===== src/rtl/uart_lite_pkg.sv =====
// uart_lite_pkg: shared defaults and sizing helpers for the uart_lite FIFOs.
//   DATA_BITS_DFLT : default character width
//   RX_DEPTH_DFLT  : default receive FIFO depth (power of two, >= 2)
//   ptr_w()        : pointer width for a FIFO of a given depth (address bits + wrap bit)
package uart_lite_pkg;

  localparam int unsigned DATA_BITS_DFLT = 8;
  localparam int unsigned RX_DEPTH_DFLT  = 16;

  // The extra MSB is the wrap bit that separates full from empty.
  function automatic int unsigned ptr_w(input int unsigned depth);
    return $clog2(depth) + 1;
  endfunction

endpackage


===== src/rtl/fifo_ptr_ctrl.sv =====
// fifo_ptr_ctrl: read/write pointers, full/empty and occupancy for a
// power-of-two FIFO whose writer cannot be held off.
//   clk_i, rst_i  : clock, synchronous active-high reset
//   push_req_i    : writer has a word this cycle
//   pop_req_i     : reader accepts the head this cycle (ignored when empty)
//   wr_addr_o     : storage address for the next write
//   rd_addr_o     : storage address of the head
//   push_c        : write accepted this cycle (may use the slot freed by pop_c)
//   pop_c         : head consumed this cycle
//   drop_c        : write refused because the FIFO is full and not popping
//   empty_c       : no stored words
//   full_c        : DEPTH stored words
//   count_o       : registered occupancy, 0..DEPTH
module fifo_ptr_ctrl
  import uart_lite_pkg::*;
#(
  parameter int unsigned DEPTH = RX_DEPTH_DFLT
) (
  input  logic                       clk_i,
  input  logic                       rst_i,
  input  logic                       push_req_i,
  input  logic                       pop_req_i,
  output logic [$clog2(DEPTH)-1:0]   wr_addr_o,
  output logic [$clog2(DEPTH)-1:0]   rd_addr_o,
  output logic                       push_c,
  output logic                       pop_c,
  output logic                       drop_c,
  output logic                       empty_c,
  output logic                       full_c,
  output logic [ptr_w(DEPTH)-1:0]    count_o
);

  localparam int unsigned PTR_W = ptr_w(DEPTH);
  localparam int unsigned AW    = PTR_W - 1;

  logic [PTR_W-1:0] wr_ptr_q, wr_ptr_d;
  logic [PTR_W-1:0] rd_ptr_q, rd_ptr_d;
  logic [PTR_W-1:0] count_q,  count_d;

  // Status, handshake qualification and next-state pointers/count.
  always_comb begin
    empty_c  = (wr_ptr_q == rd_ptr_q);
    full_c   = (wr_ptr_q[AW-1:0] == rd_ptr_q[AW-1:0]) && (wr_ptr_q[AW] != rd_ptr_q[AW]);
    pop_c    = pop_req_i && !empty_c;
    // A pop in the same cycle frees a slot, so a full FIFO still accepts.
    push_c   = push_req_i && (!full_c || pop_c);
    drop_c   = push_req_i && full_c && !pop_c;

    wr_ptr_d = wr_ptr_q;
    rd_ptr_d = rd_ptr_q;
    count_d  = count_q;
    if (push_c) wr_ptr_d = wr_ptr_q + PTR_W'(1);
    if (pop_c)  rd_ptr_d = rd_ptr_q + PTR_W'(1);
    case ({push_c, pop_c})
      2'b10:   count_d = count_q + PTR_W'(1);
      2'b01:   count_d = count_q - PTR_W'(1);
      default: count_d = count_q;
    endcase
  end

  always_ff @(posedge clk_i) begin
    if (rst_i) begin
      wr_ptr_q <= '0;
      rd_ptr_q <= '0;
      count_q  <= '0;
    end else begin
      wr_ptr_q <= wr_ptr_d;
      rd_ptr_q <= rd_ptr_d;
      count_q  <= count_d;
    end
  end

  assign wr_addr_o = wr_ptr_q[AW-1:0];
  assign rd_addr_o = rd_ptr_q[AW-1:0];
  assign count_o   = count_q;

endmodule


===== src/rtl/rx_char_fifo.sv =====
// rx_char_fifo: first-word-fall-through buffer between character recovery
// and the host side, with occupancy and a sticky overrun flag.
// Build option: define UART_LITE_RX_OVERRUN_EN to implement overrun_o;
// otherwise overrun_o is 0 and overrun_clr_i is ignored (drops still occur).
//   clk_i, rst_i   : oversampling clock, synchronous active-high reset
//   char_i/valid_i : recovered character and its one-cycle strobe (no backpressure)
//   char_o/valid_o : head character (combinational read) and non-empty
//   ready_i        : consumer accepts head when valid_o is high
//   count_o        : stored characters, 0..DEPTH
//   overrun_o      : sticky, a character was dropped while full
//   overrun_clr_i  : clears overrun_o (a coincident drop wins)
module rx_char_fifo
  import uart_lite_pkg::*;
#(
  parameter int unsigned DATA_BITS = DATA_BITS_DFLT,
  parameter int unsigned DEPTH     = RX_DEPTH_DFLT
) (
  input  logic                     clk_i,
  input  logic                     rst_i,
  input  logic [DATA_BITS-1:0]     char_i,
  input  logic                     valid_i,
  output logic [DATA_BITS-1:0]     char_o,
  output logic                     valid_o,
  input  logic                     ready_i,
  output logic [ptr_w(DEPTH)-1:0]  count_o,
  output logic                     overrun_o,
  input  logic                     overrun_clr_i
);

  localparam int unsigned AW = $clog2(DEPTH);

  logic [AW-1:0]        wr_addr, rd_addr;
  logic                 push_c, pop_c, drop_c, empty_c, full_c;
  logic [DATA_BITS-1:0] mem_q [DEPTH];

  fifo_ptr_ctrl #(
    .DEPTH (DEPTH)
  ) u_ptr (
    .clk_i      (clk_i),
    .rst_i      (rst_i),
    .push_req_i (valid_i),
    .pop_req_i  (ready_i),
    .wr_addr_o  (wr_addr),
    .rd_addr_o  (rd_addr),
    .push_c     (push_c),
    .pop_c      (pop_c),
    .drop_c     (drop_c),
    .empty_c    (empty_c),
    .full_c     (full_c),
    .count_o    (count_o)
  );

  // Storage is deliberately not reset; the pointers define what is valid.
  always_ff @(posedge clk_i) begin
    if (push_c) mem_q[wr_addr] <= char_i;
  end

  assign char_o  = mem_q[rd_addr];
  assign valid_o = !empty_c;

`ifdef UART_LITE_RX_OVERRUN_EN
  logic overrun_q, overrun_d;

  // Sticky drop flag; set has priority over clear.
  always_comb begin
    overrun_d = overrun_q;
    if (overrun_clr_i) overrun_d = 1'b0;
    if (drop_c)        overrun_d = 1'b1;
  end

  always_ff @(posedge clk_i) begin
    if (rst_i) overrun_q <= 1'b0;
    else       overrun_q <= overrun_d;
  end

  assign overrun_o = overrun_q;

  logic unused_c;
  assign unused_c = full_c ^ pop_c;
`else
  assign overrun_o = 1'b0;

  logic unused_c;
  assign unused_c = full_c ^ pop_c ^ drop_c ^ overrun_clr_i;
`endif

endmodule


===== config.mk =====
export PLATFORM = asap7
export DESIGN_NAME = rx_char_fifo
export DESIGN_NICKNAME = d
export VERILOG_FILES = /design/src/rtl/uart_lite_pkg.sv /design/src/rtl/fifo_ptr_ctrl.sv /design/src/rtl/rx_char_fifo.sv
export SDC_FILE = /design/constraint.sdc
export NUM_CORES = 1
export LEC_CHECK = 0
export BUFFER_PORTS_ARGS = -buffer_cell BUFx2_ASAP7_75t_R
export CORE_ASPECT_RATIO = 1.2
export CORE_MARGIN = 1
export CORE_UTILIZATION = 30
export CORNER = TC
export DETAILED_ROUTE_END_ITERATION = 6
export GPL_TIMING_DRIVEN = 0
export PLACE_DENSITY = 0.45
export SETUP_SLACK_MARGIN = 2.0
export SYNTH_ARGS = -nofsm -noshare
export SYNTH_HDL_FRONTEND = slang
export SYNTH_HIERARCHICAL = 1
export SYNTH_MINIMUM_KEEP_SIZE = 0
export SYNTH_SLANG_ARGS = --single-unit

===== constraint.sdc =====
# times in ps, capacitances in fF
create_clock -name clk_i -period 490 [get_ports clk_i]
set_clock_uncertainty 20 [all_clocks]
set_input_delay 98 -clock clk_i [delete_from_list [all_inputs] [get_ports clk_i]]
set_output_delay 98 -clock clk_i [all_outputs]
set_load 2 [all_outputs]

# Yosys cells after proc, flatten, opt, wreduce, memory -nomap -nowiden
# Memory sizes are Yosys's and may differ from the RTL's. A register that Yosys moved wholly into a read port is not among the register bits.
# Index checks and enable logic that the tools add are counted.
dict set report classes {
  n_reduce_logical 7
  addsub 4
  muxes 5
  n_eq_ne 5
}
# op count
set op_table {}
lappend op_table {{$add A5 B1 Y5 const B} 3}
lappend op_table {{$pmux W5 S2} 1}
lappend op_table {{$mux W4} 2}
lappend op_table {{$eq A5 B5 Y1} 1}
lappend op_table {{$sub A5 B1 Y5 const B} 1}
lappend op_table {{$eq A4 B4 Y1} 1}
lappend op_table {{$logic_and A1 B1 Y1} 3}
lappend op_table {{$eq A2 B1 Y1 const B} 1}
lappend op_table {{$eq A2 B2 Y1 const B} 1}
lappend op_table {{$logic_not A1 Y1} 2}
lappend op_table {{$mux W1} 2}
lappend op_table {{$reduce_bool A2 Y1} 1}
lappend op_table {{$logic_or A1 B1 Y1} 1}
lappend op_table {{$ne A1 B1 Y1} 1}
dict set report totals {
  regBits 15
  mem_bits_rw 128
  n_memories 1
  output_inout_bits 15
}
# memory depth width rd rd_clocked_by_memory_dff wr line_no
set mem_list {}
lappend mem_list {mem_q 16 8 1 1 1 rx_char_fifo.sv:34} ;# logic [DATA_BITS-1:0] mem_q [DEPTH];

# Logic depth before layout (Yosys ltp)
# Gate-level depths: netlist (run 1).
dict set report depth {
  depth_word 7
  mapped_depth 13
  mapped_depth_nobuf 10
}

# Modules after synthesis
# The synthesis (run 1) kept the hierarchy.
# module area_each_um2 instances seq_area_each_um2 cells_each
set modules_own_cells {}
lappend modules_own_cells {rx_char_fifo 90.615 1 37.325 697}
lappend modules_own_cells {fifo_ptr_ctrl 14.303 1 4.374 119}

# Worst setup path after synthesis (run 1)
# No wires, ideal clock.
dict set report synth_path {
  path_kind {flip-flop to flip-flop}
  from {register u_ptr.rd_ptr_q[0]}
  to {register u_ptr.count_q[3], in the netlist u_ptr/count_o[3]}
  arrival_time_ps 380.4
  path_buffers 2
  stages_incl_launch_ff 13
  setup_time_ps 17.5
  synth_period_minus_slack_ps 417.9
  slack_ps 72.1
  path_cell_list {DFFHQNx1 -> XOR2x1 -> OR5x1 -> BUFx6f -> AND3x2 -> BUFx6f -> FAx1 -> INVx1 -> FAx1 -> AND3x1 -> AO32x1 -> XNOR2x2 -> AND2x2}
}
dict set report synth_via {
  elab_chain_cells 7
  word_cells_on_any_way 12
}
# item line_no
set synth_rtl {}
lappend synth_rtl {{from (decl)} fifo_ptr_ctrl.sv:37} ;# logic [PTR_W-1:0] rd_ptr_q, rd_ptr_d;
lappend synth_rtl {{from (signal assigned)} fifo_ptr_ctrl.sv:68} ;# rd_ptr_q <= rd_ptr_d;
lappend synth_rtl {{$eq A5 B5 Y1 / $eq A4 B4 Y1 (equally long branches)} {fifo_ptr_ctrl.sv:42, fifo_ptr_ctrl.sv:43}}
lappend synth_rtl {{$logic_not A1 Y1 / $logic_and A1 B1 Y1 (equally long branches)} {fifo_ptr_ctrl.sv:44, fifo_ptr_ctrl.sv:43}}
lappend synth_rtl {{$logic_and A1 B1 Y1 / $logic_not A1 Y1 (equally long branches)} {fifo_ptr_ctrl.sv:44, fifo_ptr_ctrl.sv:46}}
lappend synth_rtl {{$logic_or A1 B1 Y1} fifo_ptr_ctrl.sv:46} ;# push_c = push_req_i && (!full_c || pop_c);
lappend synth_rtl {{$logic_and A1 B1 Y1} fifo_ptr_ctrl.sv:46}
lappend synth_rtl {{$eq A2 B1 Y1 / $eq A2 B2 Y1 (equally long branches)} fifo_ptr_ctrl.sv:54} ;# case ({push_c, pop_c})
lappend synth_rtl {{$pmux W5 S2 / $reduce_bool A2 Y1 (equally long branches)} -}
lappend synth_rtl {{to (signal assigned)} fifo_ptr_ctrl.sv:69} ;# count_q <= count_d;
lappend synth_rtl {{to (decl)} fifo_ptr_ctrl.sv:38} ;# logic [PTR_W-1:0] count_q, count_d;
# Parallel ways exist; a longest one is shown, timed or not.
# A chain may end at the register's enable or synchronous reset.

==> impl_results.md, run 1 <==
* Drt wl/cell at 2.60 um
* Dpl ws at 51.4 ps
* Utilization after layout at 34.6%
* CP startpoint: u_ptr/rd_ptr_q[0]$_SDFFE_PP0P_
* Clock sinks at 143
* Critical Path End: char_o[1]
* Largest vdd supply drop at 2.86 mV
* Endpoints failing hold at 0
* DP HPWL at 1920 um
* Crit start category: flip-flop
* Setup TNS at 0 ps
* LEAKAGE at 0.120 uW
* Ant diodes at 0
* Crit-path slowest cell: DFFHQNx2
* Port Buf Inserts at 24
* Normalized max-slew margin at 78.0%
* Status: completed
* Core area at 344 sq um
* Die area at 428 sq um
* Kind of critical path: flip-flop to output pin
* Required @ worst endpoint at 372 ps
* Drt drc at 0
* Crit-path max FO at 10
* M2 WL at 1100 um
* Placed Cells at 987
* Max H-tree Level at 4
* Num rows at 75
* RR Startpoint: u_ptr/rd_ptr_q[0]$_SDFFE_PP0P_
* Net Count, Synth at 828
* Cell Pwr Density at 9390 mW/mm^2
* # Max-Cap Violations at 0
* RSZ-0062 raised after global routing: yes
* Die height at 22.5 um
* Fraction of layout cells with a size suffix above 1 at 42.2%
* Fin crit share at 97.3%
* Vias at 6,997
* Reg clk slew, reported paths at 17 ps
* Worst slew pin tran at 70.5 ps
* TritonCTS Buffers at 17
* Finished Layout Cells at 1,027
* Routed wire length at 2670 um
* Iteration-0 DRC Markers at 156
* Slowest cell delay on critical path at 66 ps
* CTS tree: done
* M3 wire len at 1410 um
* Total GRT Usage at 7.55%
* Reg2Reg Depth at 13
* HP Class: input port to flip-flop
* Final Slew Violations at 0
* Ys Warns at 33
* Setup ws final at 13.1 ps
* First-pass GRT wire length at 3800 um
* Worst-path cell chain: INVx3 > BUFx3 > BUFx12f > NAND2x1 > OA211x2 > OA33x2 > AND2x2 > BUFx2
* GRT overflow at 0
* Root buffer cell: BUFx4
* Terminus of the critical flop-to-flop path: u_ptr/count_o[3]$_SDFFE_PP0P_
* Largest net degree at the start of global routing at 17
* Maximum clock path buffer count at 2
* Via/cell ratio at 6.81
* Critical Path AT at 359 ps
* Post-route cell area at 119 sq um
* Number of global-route vias before repair at 6,317
* Ports at 28
* Fin crit period at 477 ps
* Setup violators final at 0
* Drt first pass iters at 4
* Post-route antenna net violation count at 0
* Fin nets at 879
* Area growth from synthesis to layout at 14.0%
* Placed instance area at 111 sq um
* M4 wire length at 128 um
* Die W at 19.1 um
* Syn Area/Cell at 0.129 sq um
* Cells after synthesis at 813
* Initial Util at 30.4%
* Synthesized cell area at 105 sq um
* Crit end category: output pin
* Worst reg2reg setup slack at 40 ps
* Worst-Skew Late Latency at 87 ps
* Max Fclk at 2.10 GHz
* Final GP Congestion at 0.592
## per-layer routing
layer	vias to the layer above	share of wire, %	GRT usage [%]
M1	2768	-	-
M5	0	1.2	1.46
M2	3963	41	16.7
M6	0	0	0
M7	-	0	0
M3	238	53	16.5
M4	28	4.8	1.79
## per-stage QoR
step,hold slack (ps),power (uW)
floorplan,43.9,651
detailed placement,45.3,701
global placement,45.2,701
CTS,0.404,1120
finish,17.8,1120
global route,12.1,1150
## area by class of cell
class                           instances  area [sq um]
Clock buffer                           25          6.08
Tie cell                                1        0.0437
Multi-Input combinational cell        495          49.6
Inverter                               93          4.26
Fill cell                            1692           225
Sequential cell                       143          41.7
Clock inverter                          7         0.569
Buffer                                 80          10.1
Timing Repair Buffer                   33          2.58
Tap cell                              150          4.37
## layout by cell type, fill, tap and decap left out, types with 8 or more instances in the layout
master,count
OA33x2,16
OA211x2,66
OR5x1,8
NAND2x1,175
DFFHQNx1,142
BUFx6f,34
AO21x1,26
AND3x1,13
BUFx3,22
NOR2x1,33
INVx1,86
AND2x2,11
OA21x2,97
BUFx12f,8
AO21x2,8
BUFx2,46
BUFx10,18
## what timing repair did
| item | CTS | global route |
|---|---|---|
| gates cloned | 1 | 2 |
| pin swaps | 0 | 1 |
| setup buffers | 1 | 4 |
| resized for setup | 21 | 16 |
| hold endpoints to repair | 0 | 1 |
| hold buffers | 0 | 1 |
| endpoints found under the setup margin | 8 | 8 |
## report_power, final
| group | switching, uW | internal [uW] | leakage, uW |
|---|---|---|---|
| clock | 148 | 271 | 0.0100 |
| sequential | 32.7 | 414 | 0.0317 |
| combinational | 117 | 137 | 0.0788 |
| total | 298 | 822 | 0.120 |
## worst min path at each step
stage	startpoint	endpoint	slack, ps	cells after the start
2_1_floorplan	mem_q[10][5]$_DFFE_PP_	mem_q[10][5]$_DFFE_PP_	44	2
3_3_place_gp	mem_q[2][4]$_DFFE_PP_	mem_q[2][4]$_DFFE_PP_	45	2
3_5_place_dp	mem_q[2][7]$_DFFE_PP_	mem_q[2][7]$_DFFE_PP_	45	2
4_1_cts	rst_i	u_ptr/rd_ptr_q[4]$_SDFFE_PP0P_	0.4	2
5_1_grt	rst_i	u_ptr/rd_ptr_q[4]$_SDFFE_PP0P_	12	3
6_report	rst_i	u_ptr/rd_ptr_q[4]$_SDFFE_PP0P_	18	3
## flip-flops by register name (all words and copies together), names as in the netlist
register	count
u_ptr/count_o	5
u_ptr/wr_ptr_q	5
u_ptr/rd_ptr_q	5
mem_q	128
## critical path, delay by kind of cell (launching register included)
| family | cells | cell delay (ps) |
|---|---|---|
| AO/OA/AOI/OAI | 2 | 80 |
| AND/OR/NAND/NOR | 2 | 32 |
| flip-flops | 1 | 66 |
| buffers and inverters | 4 | 91 |
No activity file was read; power rests on OpenSTA's default activity.
==> run 2, diff against run 1 <==
--- a/config.mk
+++ b/config.mk
@@ -7,9 +7,10 @@
 export LEC_CHECK = 0
 export BUFFER_PORTS_ARGS = -buffer_cell BUFx2_ASAP7_75t_R
 export CORE_ASPECT_RATIO = 1.2
-export CORE_MARGIN = 1
+export CORE_MARGIN = 1.2
 export CORE_UTILIZATION = 30
 export CORNER = TC
+export CTS_BUF_LIST = BUFx2_ASAP7_75t_R
 export DETAILED_ROUTE_END_ITERATION = 6
 export GPL_TIMING_DRIVEN = 0
 export PLACE_DENSITY = 0.45
==> impl_results.md, run 2 (same netlist as run 1, synthesis figures left out) <==
* Status: completed
* Setup violators final at 0
* Max reg flops at 128
* Die W at 19.5 um
* Vias at 7,126
* GR peak layer: M2
* TritonCTS Buffers at 17
* # Max-Cap Violations at 0
* Largest vdd supply drop at 1.63 mV
* LEAKAGE at 0.115 uW
* Most frequent cells in the layout: 173 x NAND2x1, 142 x DFFHQNx1, 97 x OA21x2
* Comb power frac at 30.7%
* RSZ-0062 raised after global routing: yes
* Largest net degree at the start of global routing at 17
* Die height at 22.9 um
* Fin crit share at 98.5%
* Required @ worst endpoint at 372 ps
* Crit-path max FO at 5
* WHS at 12.4 ps
* Root buffer cell: BUFx2
* Register share of total power at 49.9%
* M3 Use GR at 15.4%
* Ant diodes at 0
* Crit start category: flip-flop
* HP Class: input port to flip-flop
* Hold path cells at 3
* Placed Cells at 987
* Drt first pass iters at 4
* Drt wl/cell at 2.64 um
* Finished Layout Cells at 1,026
* Drt drc at 0
* Fin crit period at 483 ps
* Critical Path AT at 365 ps
* Sw Share at 31.2%
* Post-route antenna net violation count at 0
* Setup ws final at 7.15 ps
* Routed wire length at 2710 um
* Endpoints failing hold at 0
* Clock sinks at 143
* Number of global-route vias before repair at 6,441
* Net Switching at 278 uW
* Worst slew pin tran at 70.2 ps
* Dpl ws at 50.5 ps
* Fraction of layout cells with a size suffix above 1 at 42.2%
* Pwr Total at 889 uW
* Ports at 28
* M4 Resource Use GR at 1.66%
* Normalized max-slew margin at 78.1%
* Biggest register: mem_q
* Initial Util at 30.4%
* Area growth from synthesis to layout at 11.2%
* Die area at 445 sq um
* DP HPWL at 1910 um
* Kind of critical path: flip-flop to output pin
* Total GRT Usage at 7.24%
* Iteration-0 DRC Markers at 212
* Clock power frac at 19.4%
* P_int at 611 uW
* CTS tree: done
* Worst-Skew Late Latency at 86 ps
* Utilization after layout at 33.8%
* Maximum clock path buffer count at 2
* Max H-tree Level at 4
* GRT overflow at 0
* Crit end category: output pin
* Core area at 344 sq um
* Num rows at 75
* Commonest non-fill, non-tap cell in the layout: NAND2x1
* Max Fclk at 2.07 GHz
* Final GP Congestion at 0.566
* Fin nets at 880
* Port Buf Inserts at 24
* Cell Pwr Density at 7630 mW/mm^2
* Reg clk slew, reported paths at 37 ps
* GR M2 Demand/Resource at 16.4%
* Via/cell ratio at 6.95
* Reg2Reg Depth at 13
* Final Slew Violations at 0
* First-pass GRT wire length at 3840 um
[run 2: changes by cell type in the layout (fill, tap and decap cells not counted), sizes merged]
cell and delta:
BUF -3, INV +2
[run 2: path summary, 6_finish.rpt]
check / slack, ps / endpoint / from
worst max-delay path: 7 / char_o[4] / u_ptr/rd_ptr_q[0]$_SDFFE_PP0P_
worst min-delay path: 12 / u_ptr/rd_ptr_q[4]$_SDFFE_PP0P_ / rst_i
worst max register to register: 39 / u_ptr/count_o[3]$_SDFFE_PP0P_ / u_ptr/rd_ptr_q[0]$_SDFFE_PP0P_
worst min register to register: 43 / mem_q[6][0]$_DFFE_PP_ / mem_q[6][0]$_DFFE_PP_
[run 2: power groups by stage]
| stage | clock [uW] | sequential, uW | combinational, uW |
|---|---|---|---|
| finish | 173 | 443 | 273 |
| global route | 188 | 446 | 285 |
| CTS | 178 | 443 | 251 |
| detailed placement | 0 | 459 | 242 |
| global placement | 0 | 459 | 242 |
| floorplan | 0 | 455 | 196 |
[run 2: critical path, stage by stage (launching register included)]
cell      delay, ps
DFFHQNx2         73
INVx4            21
BUFx12f          24
BUFx12f          20
NAND2x1           9
OA211x2          37
OA33x2           45
AND2x4           24
BUFx6f           17
[run 2: through the flow]
step                TNS, ps  cell area, sq um
global route           -106               116
global placement          0               111
floorplan                 0               105
finish                    0               116
CTS                       0               114
detailed placement        0               111
[run 2: metal layers]
layer | wire length [um] | share of wire (%) | vias up
M5 | 35 | 1.3 | 0
M7 | 0 | 0 | -
M6 | 0 | 0 | 0
M3 | 1390 | 51 | 239
M1 | - | - | 2767
M4 | 117 | 4.3 | 30
M2 | 1160 | 43 | 4090
[run 2: final cells by class]
type                            count  area, sq um
Clock buffer                       21         1.53
Inverter                           93         4.21
Fill cell                        1716          228
Multi-Input combinational cell    495         50.1
Sequential cell                   143         41.7
Timing Repair Buffer               34         3.48
Tie cell                            1       0.0437
Tap cell                          150         4.37
Clock inverter                      9        0.612
Buffer                             80         10.4
[run 2: timing repair]
action | CTS | global route
gates resized for setup | 24 | 42
gates cloned | 0 | 6
hold buffers | 1 | 0
setup endpoints to repair | 8 | 8
pin swaps | 0 | 10
setup buffers | 2 | 1
endpoints found under the hold margin | 1 | 0
==> run 3, diff against run 2 <==
--- a/config.mk
+++ b/config.mk
@@ -5,7 +5,7 @@
 export SDC_FILE = /design/constraint.sdc
 export NUM_CORES = 1
 export LEC_CHECK = 0
-export BUFFER_PORTS_ARGS = -buffer_cell BUFx2_ASAP7_75t_R
+export BUFFER_PORTS_ARGS = -buffer_cell BUFx4_ASAP7_75t_R
 export CORE_ASPECT_RATIO = 1.2
 export CORE_MARGIN = 1.2
 export CORE_UTILIZATION = 30
==> impl_results.md, run 3 (same netlist as run 1, synthesis figures left out) <==
* Port Buf Inserts at 24
* HP Class: input port to flip-flop
* LEAKAGE at 0.116 uW
* Max H-tree Level at 4
* Crit-path max FO at 10
* Biggest register: mem_q
* Die area at 445 sq um
* Die height at 22.9 um
* Reg clk slew, reported paths at 39 ps
* CTS tree: done
* Most frequent cells in the layout: 173 x NAND2x1, 142 x DFFHQNx1, 97 x OA21x2
* Crit start category: flip-flop
* Final Slew Violations at 0
* Setup violators final at 0
* Number of global-route vias before repair at 6,310
* Largest vdd supply drop at 1.69 mV
* Via/cell ratio at 6.85
* Drt first pass iters at 4
* Fraction of layout cells with a size suffix above 1 at 42.5%
* Post-route cell area at 117 sq um
* Required @ worst endpoint at 372 ps
* Maximum clock path buffer count at 2
* Normalized max-slew margin at 78.2%
* First-pass GRT wire length at 3880 um
* Worst slew pin tran at 69.6 ps
* Drt drc at 0
* Vias at 7,044
* Drt wl/cell at 2.65 um
* Crit end category: output pin
* Total GRT Usage at 7.38%
* Core area at 344 sq um
* # fillers at 1,688
* Routed wire length at 2730 um
* M2 WL at 1180 um
* Die W at 19.5 um
* Ports at 28
* Cell Pwr Density at 7710 mW/mm^2
* Dpl ws at 47.5 ps
* Commonest non-fill, non-tap cell in the layout: NAND2x1
* Fin crit period at 488 ps
* Status: completed
* Area growth from synthesis to layout at 11.7%
* Fin crit share at 99.6%
* Utilization after layout at 34.0%
* GRT overflow at 0
* Critical Path AT at 370 ps
* Largest net degree at the start of global routing at 17
* Final GP Congestion at 0.545
* Clock sinks at 143
* Post-route antenna net violation count at 0
* Num rows at 75
* DP HPWL at 1920 um
* Initial Util at 30.4%
* Kind of critical path: flip-flop to output pin
* Iteration-0 DRC Markers at 230
* Setup ws final at 1.80 ps
* TritonCTS Buffers at 17
* Max Fclk at 2.05 GHz
* RSZ-0062 raised after global routing: yes
* Root buffer cell: BUFx2
* Endpoints failing hold at 0
* M3 wire len at 1380 um
* Ant diodes at 0
* Fin nets at 880
* Max reg flops at 128
* # Max-Cap Violations at 0
* Placed instance area at 112 sq um
* M4 wire length at 118 um
* Worst-Skew Late Latency at 87 ps
run 3: per-layer routing:
layer / vias to the layer above / part of all wire, % / track usage (%)
M1: 2769 / - / -
M2: 3983 / 43 / 16.9
M3: 259 / 51 / 15.6
M4: 33 / 4.3 / 1.48
M5: 0 / 1.8 / 1.75
M6: 0 / 0 / 0
M7: - / 0 / 0
run 3: power by group:
part | internal [uW] | switching, uW | total (uW) | leakage (uW)
clock | 51.8 | 135 | 186 | 0.00235
combinational | 153 | 120 | 273 | 0.0824
sequential | 409 | 32.9 | 442 | 0.0317
run 3: metrics by stage:
stage,std cells,hold slack (ps),power [uW],TNS [ps]
CTS,1025,10.4,901,-8.26
global placement,987,45.1,707,0
floorplan,813,43.9,651,0
finish,1028,16.6,902,0
detailed placement,987,45.1,707,0
global route,1028,5.61,929,-102
run 3: final timing paths:
path	end	start	slack [ps]	cells after the start
setup reg to reg	u_ptr/count_o[3]$_SDFFE_PP0P_	u_ptr/rd_ptr_q[1]$_SDFFE_PP0P_	33	14
hold / removal	u_ptr/rd_ptr_q[4]$_SDFFE_PP0P_	rst_i	17	3
hold reg to reg	mem_q[0][2]$_DFFE_PP_	mem_q[0][2]$_DFFE_PP_	43	2
setup / recovery	char_o[7]	u_ptr/rd_ptr_q[0]$_SDFFE_PP0P_	2	8
run 3: critical path, stage by stage (launching register included):
cell and delay, ps:
DFFHQNx2 74, INVx4 20, BUFx6f 25, BUFx12f 21, NAND2x1 12, OA211x2 38, OA33x2 40, AND2x4 21
BUFx4 26
run 3: layout make-up:
type / count / area [sq um] / area share, %
inverter: 93 / 4.26 / 3.64
buffer: 80 / 10.5 / 8.96
tap: 150 / 4.37 / 3.74
clock inverter: 11 / 0.846 / 0.723
sequential: 143 / 41.7 / 35.7
clock buffer: 21 / 1.53 / 1.31
multi-input combinational: 495 / 50.0 / 42.8
timing repair buffer: 34 / 3.70 / 3.17
tie: 1 / 0.0437 / 0.0374
run 3: timing repair:
item,in CTS,in global routing
hold endpoints to repair,1,0
cloned,3,3
setup buffers,3,0
setup endpoints to repair,8,8
hold buffers,1,0
pin swaps,5,0
resized for setup,49,11
